--- config.mk ---
export PLATFORM = ihp-sg13g2
export DESIGN_NAME = elastic_pipe
export DESIGN_NICKNAME = d
export VERILOG_FILES = /design/src/rtl/pipe_pkg.sv /design/src/rtl/pipe_stage.sv /design/src/rtl/elastic_pipe.sv
export SDC_FILE = /design/constraint.sdc
export NUM_CORES = 1
export LEC_CHECK = 0
export BUFFER_PORTS_ARGS = -buffer_cell sg13g2_buf_2
export CAP_MARGIN = 15
export CELL_PAD_IN_SITES_DETAIL_PLACEMENT = 1
export CELL_PAD_IN_SITES_GLOBAL_PLACEMENT = 1
export CORE_ASPECT_RATIO = 0.75
export CORE_MARGIN = 22
export CORE_UTILIZATION = 49
export CTS_BUF_LIST = sg13g2_buf_4 sg13g2_buf_8
export DETAILED_ROUTE_END_ITERATION = 10
export MAX_ROUTING_LAYER = Metal4
export PLACE_DENSITY_LB_ADDON = 0.1
export SLEW_MARGIN = 20
export SYNTH_ARGS = -nofsm -noshare
export SYNTH_HDL_FRONTEND = slang
export SYNTH_SLANG_ARGS = --single-unit
--- constraint.sdc ---
create_clock -name clk -period 1.6 [get_ports clk]
set_clock_uncertainty 0.2 [all_clocks]
set_input_delay 0.32 -clock clk [delete_from_list [all_inputs] [get_ports clk]]
set_output_delay 0.32 -clock clk [all_outputs]
set_load 0.01 [all_outputs]
--- src/rtl/pipe_pkg.sv ---
// Shared defaults and sizing helpers for the elastic pipeline.
package pipe_pkg;

  localparam int DEFAULT_WIDTH = 32;
  localparam int DEFAULT_DEPTH = 4;

  // Bits needed to count 0..depth valid stages.
  function automatic int occ_width(input int depth);
    return $clog2(depth + 1);
  endfunction

endpackage

--- src/rtl/pipe_stage.sv ---
// One elastic slot: valid bit plus payload register with load, hold and valid-clear.
module pipe_stage
  import pipe_pkg::*;
#(
  parameter int WIDTH = DEFAULT_WIDTH
) (
  input  logic             clk,
  input  logic             rst,
  input  logic             load,
  input  logic             clear,
  input  logic             src_valid,
  input  logic [WIDTH-1:0] src_data,
  output logic             valid,
  output logic [WIDTH-1:0] data
);

  always_ff @(posedge clk) begin
    if (!rst) begin
      valid <= 1'b0;
      data  <= '0;
    end else begin
      if (load) begin
        valid <= src_valid;
        // Bubbles do not disturb the held payload.
        if (src_valid) data <= src_data;
      end
      if (clear) valid <= 1'b0;
    end
  end

endmodule

--- src/rtl/elastic_pipe.sv ---
// Elastic register pipeline with combinational backpressure, bubble collapse and per-stage flush.
module elastic_pipe
  import pipe_pkg::*;
#(
  parameter int WIDTH = DEFAULT_WIDTH,
  parameter int DEPTH = DEFAULT_DEPTH
) (
  input  logic                        clk,
  input  logic                        rst,
  input  logic                        in_valid,
  output logic                        in_ready,
  input  logic [WIDTH-1:0]            in_data,
  output logic                        out_valid,
  input  logic                        out_ready,
  output logic [WIDTH-1:0]            out_data,
  input  logic                        flush,
  input  logic [DEPTH-1:0]            flush_mask,
  output logic [occ_width(DEPTH)-1:0] occupancy
);

  localparam int OCC_W = occ_width(DEPTH);

  logic [DEPTH-1:0] v;
  logic [WIDTH-1:0] d [DEPTH];
  logic [DEPTH:0]   rdy;
  logic [OCC_W-1:0] occ;

  // A stage can take new data if it is empty or everything downstream of it moves.
  always_comb begin
    rdy        = '0;
    rdy[DEPTH] = out_ready;
    for (int i = DEPTH - 1; i >= 0; i--) begin
      rdy[i] = !v[i] || rdy[i+1];
    end
  end

  for (genvar i = 0; i < DEPTH; i++) begin : g_stage
    logic             sv;
    logic [WIDTH-1:0] sd;

    if (i == 0) begin : g_head
      assign sv = in_valid;
      assign sd = in_data;
    end else begin : g_body
      assign sv = v[i-1];
      assign sd = d[i-1];
    end

    pipe_stage #(
      .WIDTH(WIDTH)
    ) u_stage (
      .clk      (clk),
      .rst      (rst),
      .load     (rdy[i]),
      .clear    (flush && flush_mask[i]),
      .src_valid(sv),
      .src_data (sd),
      .valid    (v[i]),
      .data     (d[i])
    );
  end

  always_comb begin
    occ = '0;
    for (int i = 0; i < DEPTH; i++) begin
      occ = occ + OCC_W'(v[i]);
    end
  end

  assign in_ready  = rdy[0];
  assign out_valid = v[DEPTH-1];
  assign out_data  = d[DEPTH-1];
  assign occupancy = occ;

endmodule

# Word level (Yosys, flattened, before mapping)
# Index checks and enable logic that the tools add are counted.
# Widths: inputs -> output; s select.
[word_totals]
out_inout_bits = 37
reg_bits = 132
input_bits = 41
[classes]
bitwise = 1
n_reduce_logical = 20
add_sub_neg = 3
[op_table]
columns = ["cell", "n"]
rows = [
  ["$reduce_and 2->1", 4],
  ["$reduce_or 2->1", 4],
  ["$logic_and 1x1->1", 4],
  ["$logic_not 1->1", 4],
  ["$logic_or 1x1->1", 4],
  ["$add 2x1->3", 1],
  ["$add 3x1->3", 1],
  ["$add 1x1->2", 1],
  ["$not 1->1", 1],
]

# Logic depth before layout (Yosys ltp)
# Gate-level depths: netlist of run 1.
[depth]
depth_word = 6
ltp_mapped = 7
ltp_nobuf = 3

# Modules after synthesis
# Synthesis of run 1 repeated with hierarchy kept, for this count alone.
[hier_totals]
hier_cells = 636
area_unflattened_um2 = 11712.0
[by_module_without_submodules]
columns = ["mod", "area_each_um2", "cells_each", "instances"]
rows = [
  ["pipe_stage", 2877.6, 154, 4],
  ["elastic_pipe", 201.4, 20, 1],
]

# Worst setup path after synthesis of run 1
# Ideal clock, no wire load.
[synth_path]
kind = "flip-flop to output port"
start = "register g_stage[3].u_stage.valid"
end = "output occupancy[1]"
path_slack_ns = 0.267
arrival_time_ns = 0.813
stages_incl_launch_ff = 8
path_cell_list = "dfrbpq_1 buf_8 nand4_1 buf_2 buf_4 buf_4 inv_1 a221oi_1"
[synth_between]
elab_chain_len = 1
[synth_lines]
columns = ["item", "line", "text"]
rows = [
  ["start: declaration", "pipe_stage.sv:13", "output logic valid,"],
  ["start signal: assignment", "pipe_stage.sv:23", "valid <= src_valid;"],
  ["$add 3x1->3", "elastic_pipe.sv:66", "occ = occ + OCC_W'(v[i]);"],
  ["end: declaration", "elastic_pipe.sv:18", "output logic [occ_width(DEPTH)-1:0] occupancy"],
]
# No other way between the ends.

# Worst setup path after layout of run 1
[layout_path]
start = "register g_stage[3].u_stage.valid"
end = "output in_ready"
[layout_between]
elab_chain_len = 5
[layout_lines]
columns = ["item", "line", "text"]
rows = [
  ["$logic_not 1->1", "elastic_pipe.sv:33", "rdy[i] = !v[i] || rdy[i+1];"],
  ["$logic_or 1x1->1 (4 in series)", "elastic_pipe.sv:33", ""],
  ["end: declaration", "elastic_pipe.sv:11", "output logic in_ready,"],
]
# No other way between the ends.

==> flow_metrics.env, run 1 <==
export IMPL_final_antenna_net_count=0
export IMPL_cp_arrival_ns=1.08
export IMPL_timing_critical_path_to="in_ready"
export IMPL_p_int_mw=6.99
export IMPL_fp_row_count=36
export IMPL_setup_tns_ns=-0.00216
export IMPL_max_clock_freq_ghz=0.624
export IMPL_synth_avg_cell_area_sq_um=18.1
export IMPL_wl_metal4_um=265
export IMPL_path_delay_family="buffers and inverters"
export IMPL_ys_warnings_count=1
export IMPL_wire_per_inst_um=26.7
export IMPL_fillers=1604
export IMPL_rsz0062_at_grt="true"
export IMPL_hold_viol_final=0
export IMPL_synth_cells=681
export IMPL_synth_top_area_share_pct=52.6
export IMPL_gp_congestion=0.643
export IMPL_setup_violations_final=1
export IMPL_die_w_um=227
export IMPL_peakVddDrop_mv=19.3
export IMPL_cts_max_level=5
export IMPL_r2r_start="g_stage[3].u_stage.valid"
export IMPL_hold_class="in2reg"
export IMPL_worst_setup_path_type="reg2out"
export IMPL_rr_endpoint="g_stage[0].u_stage.data[8]"
export IMPL_ios=78
export IMPL_placed_cell_area_sq_um=14200
export IMPL_drv_fanout=1
export IMPL_mappedNetlistArea_sq_um=12300
export IMPL_ys_seq_area_share_pct=52.6
export IMPL_drt_wl_total_um=26700
export IMPL_relSlewSlack_pct=90.7
export IMPL_drc=0
export IMPL_r2r_cells=8
export IMPL_area_growth_syn_to_layout_pct=26.7
export IMPL_worstSetupStartpointType="flop"
export IMPL_p_per_area_nw_per_um2=536
export IMPL_cts_root_buf="buf_8"
export IMPL_seq_power_share_pct=55.4
export IMPL_reg2reg_slack_ns=0.08
export IMPL_cp_slowest_cell="dfrbpq_2"
export IMPL_synth_top_cell_by_area="dfrbpq_1"
export IMPL_dp_hpwl_um=20900
export IMPL_setup_worst_path_start="g_stage[3].u_stage.valid"
export IMPL_path_depth=5
export IMPL_setup_slack_ns=-0.00216
export IMPL_antenna_found_initial=0
export IMPL_numClockSinks=132
export IMPL_synth_most_common_cell="dfrbpq_1"
export IMPL_crit_top_cell="buf_2"
export IMPL_wl_metal3_um=12800
export IMPL_period_needed_ns=1.60
export IMPL_p_comb_share_pct=4.8
export IMPL_path_buf_inv=3
export IMPL_dr_pass1_iters=4
export IMPL_worst_slew_pin_slew_ns=0.234
export IMPL_p_sw_share_pct=16.3
export IMPL_cts_max_path_buffers=3
export IMPL_violations="max-fanout violations, negative setup slack"
export IMPL_slowest_delay_ns=0.20
export IMPL_crit_fanout=4
export IMPL_ys_ff_latch=132
export IMPL_viasPerCell=5.76
export IMPL_grt_total_usage_pct=12.2
export IMPL_endpoint_kind="output port"
export IMPL_cts_tree="done"
export IMPL_tap_cells=0
export IMPL_power_frac_clock_pct=39.8
export IMPL_slew_violations=0
export IMPL_crit_required_ns=1.08
export IMPL_chipHeight_um=181
export IMPL_first_global_vias=6400
export IMPL_numCtsBuffers=49
export IMPL_antenna_cells=0
export IMPL_grt_first_pass_wirelength_um=42000
export IMPL_clkTransAtPathRegs_ns=0.02
export IMPL_synth_common_cells="132 x dfrbpq_1, 96 x nand3_1, 94 x and2_1"
export IMPL_fin_nets=1039
export IMPL_wl_metal2_um=13700
export IMPL_dieArea_sq_um=41100
export IMPL_crit_chain="buf_2, nand4_1, buf_4, or2_1, buf_2"
export IMPL_grt_max_degree=17
export IMPL_routed_via_count=5763
export IMPL_min_period_over_period_pct=100
export IMPL_core_sq_um=24900
export IMPL_drt_initial_drc_count=292
export IMPL_synthFlopType="dfrbpq_1"
export IMPL_insertion_delay_ns=0.30
export IMPL_maxCapViolCount=0
export IMPL_synthTopCellsByArea="dfrbpq_1 53%, mux2_1 9.4%, nand3_1 7.1%, and2_1 6.9%, nand4_1 5.8%"
export IMPL_postLayoutCellArea_sq_um=15600
export IMPL_grt_ovfl_total=0
export IMPL_status="finished with violations"
export IMPL_initial_core_util_pct=49.4
export IMPL_switchingPower_mw=1.36
export IMPL_io_buffers=77
export IMPL_drive_above_1_share_pct=16.4
export IMPL_synth_cell_types=26
export IMPL_p_leak_nw=571
## state kept, by name, indices dropped and copies added, names as in the netlist
signal / cells
g_stage.u_stage.data: 128
g_stage.u_stage.valid: 4
## cells in the final DEF (no fill, tap or decap), drive strengths merged
cell / instances
or4: 32
dfrbpq: 132
and2: 94
nor2: 5
nand2: 2
nand3b: 1
nand2b: 1
nand4: 65
nand3: 96
a21oi: 34
or2: 2
inv: 42
xnor2: 2
dlygate4sd3: 4
mux2: 64
o21ai: 32
xor2: 1
tiehi: 132
nor2b: 1
buf: 253
a221oi: 5
## logic make-up after synthesis
logic type | count (synthesis) | synth area share [%]
other | 1 | 0.0590
AND/OR/NAND/NOR | 299 | 24.4
flip-flops | 132 | 52.6
multiplexers | 64 | 9.44
AO/OA/AOI/OAI | 71 | 5.50
buffers and inverters | 111 | 7.67
XOR/XNOR | 3 | 0.354
## stage by stage
stage	hold slack (ns)	setup WS, ns	power [mW]	instances	utilization [%]
finish	0.0264	-0.00216	8.35	1000	62.6
global route	0.0137	-0.108	8.59	1000	62.6
CTS	0.0150	-0.0603	8.37	997	62.5
detailed placement	0.101	0.112	5.04	937	57.3
global placement	0.0956	0.148	5.02	937	57.3
floorplan	0.0738	0.267	4.90	812	-
## power by group through the flow
stage | logic, mW | clock network [mW] | registers (mW)
finish | 0.400 | 3.32 | 4.63
global route | 0.446 | 3.51 | 4.64
global placement | 0.362 | 0 | 4.66
CTS | 0.388 | 3.36 | 4.63
detailed placement | 0.379 | 0 | 4.66
floorplan | 0.256 | 0 | 4.64
## worst min path at each step
stage | cells past startpoint | end | startpoint
after floorplan | 2 | g_stage[3].u_stage.data[0] | g_stage[2].u_stage.data[0]
after global placement | 2 | g_stage[3].u_stage.data[1] | g_stage[3].u_stage.data[1]
after detailed placement | 2 | g_stage[3].u_stage.data[20] | g_stage[2].u_stage.data[20]
after CTS | 2 | g_stage[2].u_stage.valid | flush
after global routing | 2 | g_stage[2].u_stage.valid | flush
final | 2 | g_stage[2].u_stage.valid | flush
## what timing repair did
item | in CTS | in global routing
pin swaps | 4 | 2
setup buffers | 3 | 3
hold buffers | 4 | 0
setup endpoints to repair | 3 | 15
endpoints found under the hold margin | 4 | 0
gates resized for setup | 8 | 5
## routing by layer
layer	up-vias	track usage (%)	part of all wire (%)
Metal1	3049	-	-
Metal2	2655	20.5	51
Metal3	59	15.1	48
Metal4	0	0.0106	0.99
Metal5	-	-	0
## cell type report
class / count / area, sq um / share of cell area, %
Tie cell: 132 / 958 / 6.15
Clock inverter: 4 / 21.8 / 0.140
Inverter: 38 / 210 / 1.35
Timing Repair Buffer: 208 / 1880 / 12.0
Clock buffer: 49 / 1160 / 7.41
Multi-Input combinational cell: 437 / 4890 / 31.4
Sequential cell: 132 / 6470 / 41.5
Power figures use the tool's default switching activity.
==> run 2: changes to the inputs <==
Settings changed: CELL_PAD_IN_SITES_DETAIL_PLACEMENT 1 to 0, PLACE_DENSITY set to 0.8, PLACE_DENSITY_LB_ADDON 0.1 to unset.
==> flow_metrics.env, run 2 (synthesis results as in run 1) <==
export IMPL_period_needed_ns=1.58
export IMPL_wl_metal3_um=12300
export IMPL_area_growth_syn_to_layout_pct=25.3
export IMPL_cts_max_path_buffers=3
export IMPL_dpl_worst_slack_ns=0.0893
export IMPL_fin_nets=1030
export IMPL_worstSetupStartpointType="flop"
export IMPL_die_w_um=227
export IMPL_insertion_delay_ns=0.30
export IMPL_antenna_cells=0
export IMPL_final_common_cell="tiehi"
export IMPL_slew_violations=0
export IMPL_min_period_over_period_pct=98.8
export IMPL_final_antenna_net_count=0
export IMPL_dieArea_sq_um=41100
export IMPL_viasPerCell=5.72
export IMPL_top_register="g_stage.u_stage.data"
export IMPL_cts_root_buf="buf_8"
export IMPL_hold_viol_final=0
export IMPL_grt_ovfl_total=0
export IMPL_numClockSinks=132
export IMPL_fp_row_count=36
export IMPL_violations="max-fanout violations"
export IMPL_postLayoutCellArea_sq_um=15400
export IMPL_p_per_area_nw_per_um2=539
export IMPL_crit_fanout=6
export IMPL_tap_cells=0
export IMPL_hold_start="in_data[5]"
export IMPL_crit_required_ns=1.08
export IMPL_drive_above_1_share_pct=15.2
export IMPL_first_global_vias=6105
export IMPL_peakVddDrop_mv=11.2
export IMPL_hold_class="in2reg"
export IMPL_final_util_pct=61.9
export IMPL_antenna_found_initial=0
export IMPL_min_to="g_stage[0].u_stage.data[5]"
export IMPL_setup_violations_final=0
export IMPL_wl_metal4_um=436
export IMPL_p_leak_nw=689
export IMPL_io_buffers=77
export IMPL_drt_initial_drc_count=227
export IMPL_status="finished with violations"
export IMPL_endpoint_kind="output port"
export IMPL_ff_latch_area_sq_um=6470
export IMPL_placed_cell_area_sq_um=14100
export IMPL_grt_first_pass_wirelength_um=38000
export IMPL_cts_max_level=5
export IMPL_max_clock_freq_ghz=0.632
export IMPL_wl_metal2_um=11000
export IMPL_drt_wl_total_um=23800
export IMPL_initial_core_util_pct=49.4
export IMPL_maxCapViolCount=0
export IMPL_routed_via_count=5666
export IMPL_ios=78
export IMPL_dp_hpwl_um=18700
export IMPL_drv_fanout=1
export IMPL_holdWs_ns=0.0410
export IMPL_core_sq_um=24900
export IMPL_relSlewSlack_pct=90.2
export IMPL_worst_slew_pin_slew_ns=0.246
export IMPL_chipHeight_um=181
export IMPL_setup_slack_ns=0.0189
export IMPL_r2r_start="g_stage[3].u_stage.valid"
export IMPL_fillers=1236
export IMPL_reg2reg_slack_ns=0.12
export IMPL_grt_total_usage_pct=10.8
export IMPL_multi_input_area_sq_um=4880
export IMPL_clkTransAtPathRegs_ns=0.02
export IMPL_reg_top3="g_stage.u_stage.data x128, g_stage.u_stage.valid x4"
export IMPL_worst_setup_path_type="reg2out"
export IMPL_largest_reg_flops=128
export IMPL_rsz0062_at_grt="true"
export IMPL_wire_per_inst_um=24.0
export IMPL_gp_congestion=0.637
export IMPL_dr_pass1_iters=4
export IMPL_cp_arrival_ns=1.06
export IMPL_worst_hold_path_num_cells=3
export IMPL_grt_max_degree=17
export IMPL_drc=0
export IMPL_rr_endpoint="g_stage[0].u_stage.data[2]"
export IMPL_r2r_cells=8
export IMPL_total_power_mw=8.31
export IMPL_numCtsBuffers=49
export IMPL_mostFrequentLayoutCells="132 x tiehi, 128 x dfrbpq_1, 102 x buf_1, 96 x nand3_1, 94 x and2_1"
export IMPL_cts_tree="done"
[run 2: routing by layer]
layer	track usage [%]	share of wire, %	up-vias
Metal1	-	-	3017
Metal2	16.9	46	2539
Metal3	14.6	52	110
Metal4	0	1.8	0
Metal5	-	0	-
[run 2: report_power, final]
part	switching [mW]	internal (mW)
Combinational	0.221	0.157
Sequential	0.0386	4.59
Clock	1.06	2.24
[run 2: worst max-delay path, stage by stage (launching register included)]
cell and delay, ns:
dfrbpq_2 0.21, nand4_1 0.14, buf_4 0.12, buf_8 0.07, or2_1 0.12, buf_2 0.10
[run 2: area by class of cell]
type / instances / area share, %
Timing Repair Buffer: 199 / 11.1
Inverter: 38 / 1.37
Sequential cell: 132 / 42.0
Clock buffer: 49 / 7.50
Multi-Input combinational cell: 437 / 31.7
Tie cell: 132 / 6.22
Clock inverter: 4 / 0.141
[run 2: worst max-delay path by stage]
stage,cells after the start,start,to
after detailed placement,6,g_stage[0].u_stage.valid,g_stage[0].u_stage.data[2]
after global routing,5,g_stage[2].u_stage.valid,occupancy[1]
after CTS,5,g_stage[2].u_stage.valid,occupancy[1]
final,5,g_stage[3].u_stage.valid,in_ready
after global placement,6,g_stage[0].u_stage.valid,g_stage[0].u_stage.data[29]
after floorplan,7,g_stage[3].u_stage.valid,occupancy[1]
[run 2: metrics by stage]
stage                     setup TNS [ns]  cells
after floorplan                        0    812
after global placement                 0    924
after detailed placement               0    924
after CTS                              0    983
after global routing              -0.119    991
final                                  0    991
[run 2: repair_timing]
item,in CTS,in global routing
setup buffers,2,8
hold buffers,4,0
pin swaps,2,1
hold endpoints to repair,4,0
endpoints found under the setup margin,3,2
gates resized for setup,6,2
==> run 3: changes to the inputs <==
Settings changed: CORE_UTILIZATION 49 to 44, PLACE_DENSITY 0.8 to 0.75.
Clock period 1.6 ns to 1.3 ns, I/O delays scaled along.
==> flow_metrics.env, run 3 (synthesis results as in run 1) <==
export IMPL_insertion_delay_ns=0.31
export IMPL_drt_initial_drc_count=285
export IMPL_cts_root_buf="buf_8"
export IMPL_first_global_vias=6169
export IMPL_grt_total_usage_pct=10.4
export IMPL_worst_hold_path_num_cells=3
export IMPL_die_w_um=237
export IMPL_r2r_cells=10
export IMPL_final_antenna_net_count=0
export IMPL_drc=0
export IMPL_status="finished with violations"
export IMPL_fillers=1449
export IMPL_grt_first_pass_wirelength_um=39200
export IMPL_clkTransAtPathRegs_ns=0.03
export IMPL_dieArea_sq_um=44800
export IMPL_layoutNonFillerInstCount=1029
export IMPL_path_depth=4
export IMPL_crit_chain="a21oi_1, or2_1, a221oi_1, buf_2"
export IMPL_cp_arrival_ns=1.03
export IMPL_drv_fanout=1
export IMPL_peakVddDrop_mv=9.56
export IMPL_rsz0062_at_grt="true"
export IMPL_reg_top3="g_stage.u_stage.data x128, g_stage.u_stage.valid x4"
export IMPL_worst_slew_pin_slew_ns=0.224
export IMPL_slew_violations=0
export IMPL_setup_slack_ns=-0.192
export IMPL_path_buf_inv=1
export IMPL_gp_congestion=0.630
export IMPL_min_period_over_period_pct=115
export IMPL_mostFrequentLayoutCells="132 x tiehi, 129 x dfrbpq_1, 112 x buf_2, 96 x nand3_1, 94 x and2_1"
export IMPL_path_delay_family="compound AO/OA/AOI/OAI gates"
export IMPL_dp_cells=937
export IMPL_multi_input_area_sq_um=4880
export IMPL_cts_max_path_buffers=3
export IMPL_tap_cells=0
export IMPL_core_sq_um=27700
export IMPL_grt_max_degree=17
export IMPL_p_leak_nw=806
export IMPL_antenna_cells=0
export IMPL_worst_setup_path_type="reg2out"
export IMPL_crit_fanout=6
export IMPL_ff_latch_area_sq_um=6470
export IMPL_maxCapViolCount=0
export IMPL_io_buffers=77
export IMPL_final_util_pct=60.2
export IMPL_cts_max_level=5
export IMPL_drive_above_1_share_pct=20.0
export IMPL_max_clock_freq_ghz=0.670
export IMPL_dp_hpwl_um=19200
export IMPL_violations="max-fanout violations, negative setup slack"
export IMPL_p_per_area_nw_per_um2=619
export IMPL_top_register="g_stage.u_stage.data"
export IMPL_area_growth_syn_to_layout_pct=35.6
export IMPL_hold_viol_final=0
export IMPL_reg2reg_slack_ns=-0.13
export IMPL_cp_slowest_cell="a221oi_1"
export IMPL_fp_row_count=38
export IMPL_wire_per_inst_um=24.3
export IMPL_worstSetupStartpointType="flop"
export IMPL_drt_wl_total_um=25000
export IMPL_endpoint_kind="output port"
export IMPL_slowest_delay_ns=0.21
export IMPL_routed_via_count=5808
export IMPL_total_power_mw=10.3
export IMPL_largest_reg_flops=128
export IMPL_grt_ovfl_total=0
export IMPL_chipHeight_um=189
export IMPL_hold_class="in2reg"
export IMPL_numCtsBuffers=49
export IMPL_fin_nets=1068
export IMPL_relSlewSlack_pct=91.1
export IMPL_initial_core_util_pct=44.4
export IMPL_cts_tree="done"
export IMPL_holdWs_ns=0.0188
export IMPL_final_common_cell="tiehi"
export IMPL_crit_required_ns=0.84
export IMPL_antenna_found_initial=0
export IMPL_setup_violations_final=36
export IMPL_period_needed_ns=1.49
export IMPL_viasPerCell=5.64
export IMPL_dr_pass1_iters=4
export IMPL_ios=78
export IMPL_numClockSinks=132
run 3: cell types whose count changed in the layout (fill, tap and decap cells not counted):
cell	before	now
dlygate4sd3_1	4	29
buf_4	3	4
buf_2	87	112
dfrbpq_1	128	129
buf_16	0	11
inv_4	0	1
dfrbpq_2	4	3
buf_1	102	60
inv_1	40	39
buf_8	52	70
run 3: path summary, 6_finish.rpt:
| check | start | endpoint |
|---|---|---|
| setup / recovery | g_stage[3].u_stage.valid | occupancy[1] |
| hold / removal | in_data[1] | g_stage[0].u_stage.data[1] |
| setup reg to reg | g_stage[2].u_stage.valid | g_stage[0].u_stage.data[5] |
| hold reg to reg | g_stage[2].u_stage.data[2] | g_stage[3].u_stage.data[2] |
run 3: metal layers:
layer | wire [um] | global-route usage (%)
Metal2 | 12100 | 16.7
Metal3 | 12400 | 13.6
Metal4 | 438 | 0
Metal5 | 0 | -
run 3: layout make-up:
cell class | instances | share of cell area, %
clock inverters | 4 | 0.130
multi-input cells | 437 | 29.3
clock buffers | 49 | 6.93
repair buffers | 237 | 17.8
tie cells | 132 | 5.74
inverters | 38 | 1.29
flip-flops and latches | 132 | 38.8
run 3: stage by stage:
step | instance area, sq um | setup TNS (ns) | setup WS [ns]
after floorplan | 13300 | 0 | 0.0269
after global placement | 14400 | 0 | 0.0271
after detailed placement | 14400 | -0.00988 | -0.00504
after CTS | 16200 | -0.696 | -0.226
after global routing | 16700 | -5.58 | -0.281
final | 16700 | -3.02 | -0.192
run 3: worst reg2reg max path: stages (launching register included):
cell and delay [ns]:
dfrbpq_2 0.21, nand4_1 0.13, buf_4 0.12, buf_8 0.08, buf_8 0.07, buf_16 0.07
buf_16 0.08, buf_16 0.08, buf_16 0.07, nand4_1 0.05, nand4_1 0.12
run 3: repair_timing:
action | CTS | global route
setup buffers | 5 | 7
pin swaps | 5 | 24
setup endpoints to repair | 5 | 36
cloned | 0 | 0
resized for setup | 16 | 41
hold endpoints to repair | 28 | 0
hold buffers | 29 | 0
run 3: report_power, final:
part	internal, mW	total [mW]	switching (mW)
sequential	5.65	5.70	0.0495
clock	2.76	4.07	1.31
combinational	0.271	0.563	0.292
